===== src/rtl/fetch_unit.sv =====
// Instruction fetch stage: owns the PC, issues word-aligned imem requests under a
// credit limit, and buffers returned words with their PCs for the decoder.
module fetch_unit #(
  parameter logic [31:0] RESET_PC = 32'h0000_0000,
  parameter int unsigned DEPTH    = 4
) (
  input  logic        clk,
  input  logic        rst_n,
  input  logic        redirect_valid,
  input  logic [31:0] redirect_pc,
  output logic        imem_req_valid,
  output logic [31:0] imem_req_addr,
  input  logic        imem_req_ready,
  input  logic        imem_rsp_valid,
  input  logic [31:0] imem_rsp_data,
  output logic        inst_valid,
  output logic [31:0] inst,
  output logic [31:0] inst_pc,
  input  logic        inst_ready
);

  localparam int unsigned CW = $clog2(DEPTH + 1);
  localparam int unsigned PW = $clog2(DEPTH);

  logic [31:0]   r_fetch_pc;
  logic [CW-1:0] r_outst;
  logic [CW-1:0] r_discard;
  logic [CW-1:0] r_count;

  logic [31:0]   r_pcq [DEPTH];
  logic [PW-1:0] r_pcq_rd;
  logic [PW-1:0] r_pcq_wr;

  logic [31:0]   r_fifo_pc   [DEPTH];
  logic [31:0]   r_fifo_inst [DEPTH];
  logic [PW-1:0] r_rd;
  logic [PW-1:0] r_wr;

  logic        w_credit;
  logic        w_accept;
  logic        w_rsp;
  logic        w_drop;
  logic        w_push;
  logic        w_pop;
  logic [31:0] w_redirect_tgt;
  logic [31:0] w_rsp_pc;

  // Credit counts both in-flight requests and buffered words, so the FIFO cannot overflow.
  assign w_credit = ((CW+1)'(r_outst) + (CW+1)'(r_count)) < (CW+1)'(DEPTH);

  assign imem_req_valid = rst_n && !redirect_valid && w_credit;
  assign imem_req_addr  = r_fetch_pc;
  assign w_accept       = imem_req_valid && imem_req_ready;

  // A response with nothing outstanding is a protocol error and is ignored.
  assign w_rsp    = imem_rsp_valid && (r_outst != '0);
  assign w_drop   = w_rsp && (redirect_valid || (r_discard != '0));
  assign w_push   = w_rsp && !w_drop;
  assign w_rsp_pc = r_pcq[r_pcq_rd];

  assign inst_valid = rst_n && !redirect_valid && (r_count != '0);
  assign inst       = r_fifo_inst[r_rd];
  assign inst_pc    = r_fifo_pc[r_rd];
  assign w_pop      = inst_valid && inst_ready;

  assign w_redirect_tgt = redirect_pc & 32'hFFFF_FFFC;

  always_ff @(posedge clk) begin
    if (!rst_n) begin
      r_fetch_pc <= RESET_PC;
      r_outst    <= '0;
      r_discard  <= '0;
      r_count    <= '0;
      r_pcq_rd   <= '0;
      r_pcq_wr   <= '0;
      r_rd       <= '0;
      r_wr       <= '0;
      for (int unsigned i = 0; i < DEPTH; i++) begin
        r_pcq[i]       <= '0;
        r_fifo_pc[i]   <= '0;
        r_fifo_inst[i] <= '0;
      end
    end else begin
      if (redirect_valid) begin
        r_fetch_pc <= w_redirect_tgt;
      end else if (w_accept) begin
        r_fetch_pc <= r_fetch_pc + 32'd4;
      end

      // PC queue tracks in-flight requests; every response, kept or dropped, retires one.
      if (w_accept) begin
        r_pcq[r_pcq_wr] <= r_fetch_pc;
        r_pcq_wr        <= r_pcq_wr + PW'(1);
      end
      if (w_rsp) begin
        r_pcq_rd <= r_pcq_rd + PW'(1);
      end

      if (w_accept && !w_rsp) begin
        r_outst <= r_outst + CW'(1);
      end else if (!w_accept && w_rsp) begin
        r_outst <= r_outst - CW'(1);
      end

      // On redirect every still-outstanding response becomes stale.
      if (redirect_valid) begin
        r_discard <= r_outst - CW'(w_rsp);
      end else if (w_rsp && (r_discard != '0)) begin
        r_discard <= r_discard - CW'(1);
      end

      if (redirect_valid) begin
        r_count <= '0;
        r_rd    <= '0;
        r_wr    <= '0;
      end else begin
        if (w_push) begin
          r_fifo_pc[r_wr]   <= w_rsp_pc;
          r_fifo_inst[r_wr] <= imem_rsp_data;
          r_wr              <= r_wr + PW'(1);
        end
        if (w_pop) begin
          r_rd <= r_rd + PW'(1);
        end
        if (w_push && !w_pop) begin
          r_count <= r_count + CW'(1);
        end else if (!w_push && w_pop) begin
          r_count <= r_count - CW'(1);
        end
      end
    end
  end

endmodule


===== config.mk =====
export PLATFORM = asap7
export DESIGN_NAME = fetch_unit
export DESIGN_NICKNAME = d
export VERILOG_FILES = /design/src/rtl/fetch_unit.sv
export SDC_FILE = /design/constraint.sdc
export NUM_CORES = 1
export LEC_CHECK = 0
export ABC_CLOCK_PERIOD_IN_PS = 420
export BUFFER_PORTS_ARGS = -buffer_cell BUFx2_ASAP7_75t_R
export CORE_ASPECT_RATIO = 0.9
export CORE_MARGIN = 1.2
export CORE_UTILIZATION = 50
export CORNER = BC
export CTS_BUF_LIST = BUFx4_ASAP7_75t_R BUFx8_ASAP7_75t_R
export CTS_CLUSTER_DIAMETER = 10
export DETAILED_ROUTE_END_ITERATION = 8
export PLACE_DENSITY = 0.7
export SLEW_MARGIN = 20
export SYNTH_ARGS = -nofsm -noshare
export SYNTH_HDL_FRONTEND = slang
export SYNTH_SLANG_ARGS = --single-unit

===== constraint.sdc =====
# times in ps, capacitances in fF
create_clock -name clk -period 420 [get_ports clk]
set_clock_uncertainty 15 [all_clocks]
set_input_delay 63 -clock clk [delete_from_list [all_inputs] [get_ports clk]]
set_output_delay 63 -clock clk [all_outputs]
set_load 0.5 [all_outputs]

==> results of run 1 <==
## worst max-delay path, cell delays in order, from the launching register on
cell and delay [ps]:
DFFHQNx3 56, BUFx6f 25, OA211x2 55, AO21x1 17, BUFx2 14
## final timing paths
path / startpoint / end / depth (start not counted)
setup reg to reg: r_outst[1] / r_pcq[0][20] / 6
hold reg to reg: imem_req_addr[14] / r_pcq[1][14] / 1
hold / removal: redirect_pc[17] / imem_req_addr[17] / 3
setup / recovery: flip-flop / inst_pc[18] / 4
## report_power, final
| part | switching (mW) | internal (mW) |
|---|---|---|
| Sequential | 0.0343 | 1.55 |
| Combinational | 0.163 | 0.118 |
| Clock | 0.546 | 0.778 |
## sequential cells by signal, indices dropped and copies added, names as in the netlist, named ones only
| name | flops |
|---|---|
| imem_req_addr | 30 |
| r_count | 3 |
| r_discard | 3 |
| r_fifo_inst | 128 |
| r_fifo_pc | 120 |
| r_outst | 3 |
| r_pcq | 120 |
| r_pcq_rd | 2 |
| r_pcq_wr | 2 |
| r_rd | 2 |
| r_wr | 2 |
## metrics by stage
stage	setup WS [ps]	hold WS, ps	cells	utilization, %	power [mW]
2_1_floorplan	136	25.9	2392	-	1.86
3_3_place_gp	89.9	28.3	2580	51.5	1.90
3_5_place_dp	89.1	28.6	2580	51.5	1.90
4_1_cts	64.8	0.470	2705	54.3	3.19
5_1_grt	55.6	0.853	2705	54.3	3.25
6_report	49.5	4.33	2705	54.3	3.19
## kinds of logic after synthesis
family,synth area share [%]
AOI/OAI and AO/OA,27.4
and+or+nand+nor,18.6
buffers and inverters,11.7
DFF,41.7
xor gates and xnor gates,0.602
adders and majority gates,0.0696
other,0.0149
## metal layers
metal | up-vias | wire (um) | part of all wire [%]
M7 | - | 0 | 0
M4 | 193 | 776 | 12
M1 | 8196 | - | -
M5 | 0 | 172 | 2.6
M6 | 0 | 0 | 0
M2 | 11600 | 2560 | 39
M3 | 1371 | 3130 | 47
## area by class of cell
cell class                 instances  area [um2]
clock buffer                      82        12.9
clock inverter                     4       0.306
fill                            3079         264
inverter                         357        15.6
multi-input combinational       1390         137
sequential                       419         122
tap                              211        6.15
tie                                4       0.175
timing repair buffer             238        18.9
## placed cells by master (no fill, tap or decap), types with 3 or more instances in the layout
| master | Yosys | routed |
|---|---|---|
| OAI21x1 | 66 | 66 |
| BUFx3 | 29 | 27 |
| AO22x1 | 38 | 38 |
| AO221x1 | 3 | 3 |
| OA211x2 | 133 | 133 |
| AOI21x1 | 6 | 6 |
| OR2x2 | 9 | 9 |
| BUFx2 | 163 | 199 |
| OR3x1 | 75 | 75 |
| INVx1 | 357 | 356 |
| OA21x2 | 38 | 38 |
| BUFx8 | 0 | 62 |
| OR5x1 | 7 | 7 |
| AOI211x1 | 4 | 4 |
| NAND2x1 | 103 | 103 |
| NOR3x1 | 5 | 5 |
| AO21x2 | 60 | 60 |
| DFFHQNx1 | 419 | 417 |
| AND3x1 | 191 | 191 |
| AO32x1 | 71 | 71 |
| NOR2x1 | 134 | 134 |
| XNOR2x2 | 8 | 8 |
| AND2x2 | 48 | 48 |
| AND4x1 | 3 | 3 |
| BUFx6f | 21 | 10 |
| TIELOx1 | 1 | 4 |
| NAND3x1 | 3 | 3 |
| BUFx4 | 0 | 21 |
| OR4x1 | 5 | 5 |
| AO21x1 | 356 | 356 |
| XOR2x2 | 3 | 3 |
==> summary.md, run 1 <==
| Metric | Value |
|---|---|
| Outcome | completed |
| Total gr overflow | 0 |
| CTS clk-pin slew, worst paths | 12 ps |
| Die Y-Extent | around 25 um |
| Vias/cell | 7.88 |
| Synthesis Warnings | 1 |
| CTS sink cnt | between 400 and 500 |
| Vias in the first global route | 19.4k |
| Tmin final | around 370 ps |
| M2 Usage GRT | roughly 28% |
| Pleak | roughly 210 nW |
| Largest net degree at the start of global routing | between 100 and 150 |
| Unrepaired setup endpoints after global routing | false |
| CORE AREA | ~580 um2 |
| Synth area leader | DFFHQNx1 |
| Reg-to-reg slack, setup | around 84 ps |
| Top cells by area, synth | DFFHQNx1, AO21x1, AND3x1 |
| Max transition margin | a little under two fifths |
| Worst IR Drop VDD | approximately 3.7 mV |
| Pwr dens | between 10000 and 15000 nW/um2 |
| Clk root buf | BUFx8 |
| H-tree levels | 2 |
| First-pass GRT wire length | ~10000 um |
| Yosys top cell area share | between 40% and 50% |
| Post-place instance area | approximately 300 um2 |
| Cell with the most instances after synthesis | DFFHQNx1 |
| Fmax | 2700 MHz |
| Worst path required time | approximately 340 ps |
| Final setup vio count | 0 |
| Clk Latency, worst-skew pair | 68 ps |
| GR Util M4 | ~2.4% |
| Cts bufs inserted | 49 |
| Crit Path Category | reg -> out |
| Max_cap viols | 0 |
| Wire per inst | roughly 2.5 um |
| Commonest cells post-synth | DFFHQNx1, INVx1, AO21x1, AND3x1, BUFx2 |
| Post-synthesis sequential area ratio | about two fifths |
| Total wire length | between 6000 and 7000 um |
| Worst EP arrival | 293 ps |
| Setup Buffers After CTS | 0 |
| Post-Route Setup TNS | 0 ps |
| Die ar. | 708 um2 |
| DRC viols | 0 |
| Placer Congestion | 0.561 |
| Final Instance Area | between 300 and 400 um2 |
| Slew @ Worst Pin | between 150 and 200 ps |
| Crit end category | output pin |
| CTS max path bufs | 3 |
| Avg Cell Area, Syn | between 0.1 and 0.15 um2 |
| DR pass1 iterations | 4 |
| Post-synthesis cell area | slightly below 300 um2 |
| Post-synth ARST share | 0% |
| Starting Density | roughly 51% |
| Top FF cell, synth | DFFHQNx1 |
| Final Hold Fails | 0 |
| Syn Inst Count | approximately 2.4k |
| CP Launch Type | flip-flop |
| Die Wd | approximately 28 um |
| Port Buf Inserts | 161 |
| Post-synth cell types | 47 |
| CP Max Fanout | ~80 |
| Area growth from synthesis to layout | 6.79% |
| Cts hold-fix bufs | 39 |
| Remaining antenna violation count | 0 |
| GRT M3 Usage | between 20 and 25% |
| Final nets | approximately 2.5k |
| Share of layout cells above drive strength 1 | 25.8% |
| Gr busiest metal | M2 |
| Std cell rows | 84 |
| Number of synthesized register bits | around 420 |
| GRT Overall Usage | 11.1% |
| Dpl hpwl | 4090 um |
| CTS resizes | 0 |
| Crit share post-route | 88.2% |
| Routed via count | ~21k |
| Inserted Diodes | 0 |
| CTS tree | done |
| 1st-iter DRT viols | between 500 and 600 |
| I/O Pins | between 150 and 200 |
| Hold crit path type | in -> reg |
| Final slew viol count | 0 |
No activity file was read; power rests on OpenSTA's default activity.
==> run 2, diff against run 1 <==
Settings changed: ABC_AREA set to 1.
==> run 2 against run 1 <==
Flip-flop and latch count is the same. Die area shrank 4.6%. Non-clock buffer count shrank 10. Synthesized area shrank 5.1%. First-iteration DRC count shrank 47%. Cell count shrank 14%. Clock-buffer cell count shrank 11. Critical path depth grew 2. Sequential power is essentially flat. Maximum frequency grew 1.1%. Setup slack gained 4.0 ps. Critical path type unchanged. Largest cell class unchanged.
==> summary.md, run 2 <==
| Metric | Value |
|---|---|
| Placer Congestion | 0.550 (-1.9%) |
| I/O Pins | 168 (unchanged) |
| Final setup vio count | 0 (unchanged) |
| Wire per inst | 2.58 um (+5.0%) |
| Synth area leader | DFFHQNx1 |
| Die Wd | 27.3 um (-2.4%) |
| CTS resizes | 0 (unchanged) |
| Crit share post-route | 87.3% (-0.96 points) |
| Total gr overflow | 0 (unchanged) |
| Yosys top cell area share | 43.9% (+2.2 points) |
| CTS max path bufs | 3 (unchanged) |
| Area growth from synthesis to layout | 7.99% |
| Cell with the most instances after synthesis | DFFHQNx1 |
| Most frequent cells in the layout | DFFHQNx1, AO21x1, NAND2x1, OAI22x1, BUFx2 |
| Die Y-Extent | 24.8 um (-2.3%) |
| Worst path required time | 342 ps (about the same) |
| Post-Route Setup TNS | 0 ps (unchanged) |
| Top cells by area, synth | DFFHQNx1, AO21x1, OAI22x1 |
| Fmax | 2730 MHz (+1.1%) |
| Adder-Cell Fraction of Synth Area | 0.0734% (+0.0037 points) |
| Avg Cell Area, Syn | 0.139 um2 (+13%) |
| Largest net degree at the start of global routing | 93 (-12%) |
| Inserted Diodes | 0 (unchanged) |
| Syn Inst Count | 2007 (-16%) |
| Dpl hpwl | 3810 um (-6.8%) |
| Slowest CP cell | DFFHQNx2 |
| Routed via count | 18.7k (-12%) |
| CTS sink cnt | 419 (unchanged) |
| Synthesis Warnings | 1 (unchanged) |
| Port Buf Inserts | 161 (unchanged) |
| Pwr dens | 10400 nW/um2 (+2.2%) |
| Pleak | 176 nW (-17%) |
| Die ar. | 675 um2 (-4.6%) |
| Number of synthesized register bits | 419 (unchanged) |
| Post-synthesis sequential area ratio | 43.9% (+2.2 points) |
| Crit Path Category | reg -> out |
| Crit path largest cell delay | 47 ps (-9 ps) |
| Top FF cell, synth | DFFHQNx1 |
| Outcome | completed |
| Worst Slack Setup Final | 53.5 ps (+4.04 ps) |
| Starting Density | 50.7% (-0.12 points) |
| Std cell rows | 82 (-2.4%) |
| Min-Delay Startpoint | imem_rsp_data[5] |
| CP Max Fanout | 92 (+18%) |
| Xor-xnor portion of the synthesized cell area | 0.634% (+0.032 points) |
| Setup WS pre-CTS | 30.8 ps (-58.3 ps) |
| Vias in the first global route | 17.2k (-11%) |
| Post-synth cell types | 34 (-28%) |
| Clk Latency, worst-skew pair | 67 ps (about the same) |
| Max_cap viols | 0 (unchanged) |
| Post-synth ARST share | 0% (unchanged) |
| H-tree levels | 2 (unchanged) |
| Final slew viol count | 0 (unchanged) |
| FF-to-FF Start | r_count[1] |
| Total wire length | 5980 um (-9.9%) |
| Vias/cell | 8.05 (+2.2%) |
| CP Launch Type | flip-flop |
| CORE AREA | 549 um2 (-4.9%) |
| Commonest non-fill, non-tap cell in the layout | DFFHQNx1 |
| Tmin final | 366 ps (-4.04 ps) |
| Hold crit path type | in -> reg |
| Final nets | 2194 (-13%) |
| CTS clk-pin slew, worst paths | 12 ps (about the same) |
| Largest family of logic cells by synthesized area | compound AO/OA/AOI/OAI gates |
| Max reg flops | 128 (unchanged) |
| CP top delay family | compound AO/OA/AOI/OAI gates |
| Slew @ Worst Pin | 193 ps (-4.86 ps) |
| Compound-cell area share of the yosys netlist | 34.2% (+6.8 points) |
| 1st-iter DRT viols | 315 (-47%) |
| Top Registers | r_fifo_inst: 128 flops, r_fifo_pc: 120 flops, r_pcq: 120 flops |
| Worst path most repeated cell | AO21x1 |
| Worst path cell trace | INVx2 -> BUFx6f -> AO21x1 -> AO21x1 -> NAND2x1 -> BUFx2 |
| Max transition margin | 39.6% (+1.5 points) |
| Worst IR Drop VDD | 3.32 mV (-11%) |
| Cts bufs inserted | 47 (-4.1%) |
| CTS tree | done |
| Post-synthesis simple-gate area fraction | 14.4% (-4.1 points) |
| Most flop-heavy register | r_fifo_inst |
| Bufs and invs on worst path | 3 (+1) |
| Final Hold Fails | 0 (unchanged) |
| Share of layout cells above drive strength 1 | 18.6% (-7.2 points) |
| Remaining antenna violation count | 0 (unchanged) |
| First-pass GRT wire length | 9230 um (-9.5%) |
| Crit end category | output pin |
| DRC viols | 0 (unchanged) |
| DR pass1 iterations | 4 (unchanged) |
| Clk root buf | BUFx8 |
| GRT Overall Usage | 10.5% (-0.58 points) |
| WHS | 5.23 ps (+0.900 ps) |
| Commonest cells post-synth | DFFHQNx1, AO21x1, NAND2x1, OAI22x1, INVx1 |
| Post-synthesis cell area | 278 um2 (-5.1%) |
| Worst EP arrival | 288 ps (-4 ps) |
| Unrepaired setup endpoints after global routing | false |
run 2: routing by layer:
metal  wire length, um  vias to the layer above  global-route usage, %  part of all wire, %
M7                   0                        -                      0                    0
M6                   0                        0                      0                    0
M5                 133                        2                   1.92                  2.2
M4                 596                      151                   2.49                   10
M3                2860                      995                   20.7                   48
M2                2390                    10400                   25.9                   40
M1                   -                     7154                      -                    -
run 2: final cells by class:
class / count / area, um2
fillers: 2755 / 248
multi-input cells: 1300 / 137
flip-flops and latches: 419 / 122
repair buffers: 228 / 17.9
clock buffers: 71 / 11.7
inverters: 123 / 5.48
well taps: 164 / 4.78
clock inverters: 11 / 0.714
tie cells: 4 / 0.175
run 2: path summary, 6_finish.rpt:
kind                  endpoint  slack, ps  depth (start not counted)
max                inst_pc[10]         54                          6
min          r_fifo_inst[1][5]          5                          3
max reg2reg       r_pcq[0][27]         62                          9
min reg2reg  r_fifo_inst[3][8]         19                          1
run 2: power breakdown:
part	switching (mW)	internal, mW
sequential	0.0236	1.54
clock	0.541	0.717
combinational	0.191	0.116
total	0.756	2.37
run 2: timing repair:
action	in CTS	in global routing
hold buffers	27	1
setup endpoints to repair	0	0
hold endpoints to repair	27	1
setup buffers	0	0
run 2: logic make-up after synthesis:
kind of cell	after synthesis
AO/OA/AOI/OAI	849
flip-flops	419
adder cells (fa/ha/maj)	1
other	1
buffers and inverters	287
XOR/XNOR	11
AND/OR/NAND/NOR	439
run 2: worst min-delay path: stages:
cell     delay [ps]
BUFx2            10
INVx1            14
OAI22x1           9
run 2: per-stage QoR:
stage / cell area, um2 / cells / total power, mW / utilization (%)
floorplan: 278 / 2010 / 1.85 / -
global placement: 286 / 2210 / 1.90 / 52.1
detailed placement: 286 / 2210 / 1.91 / 52.1
CTS: 300 / 2319 / 3.13 / 54.7
global route: 300 / 2320 / 3.19 / 54.7
finish: 300 / 2320 / 3.13 / 54.7
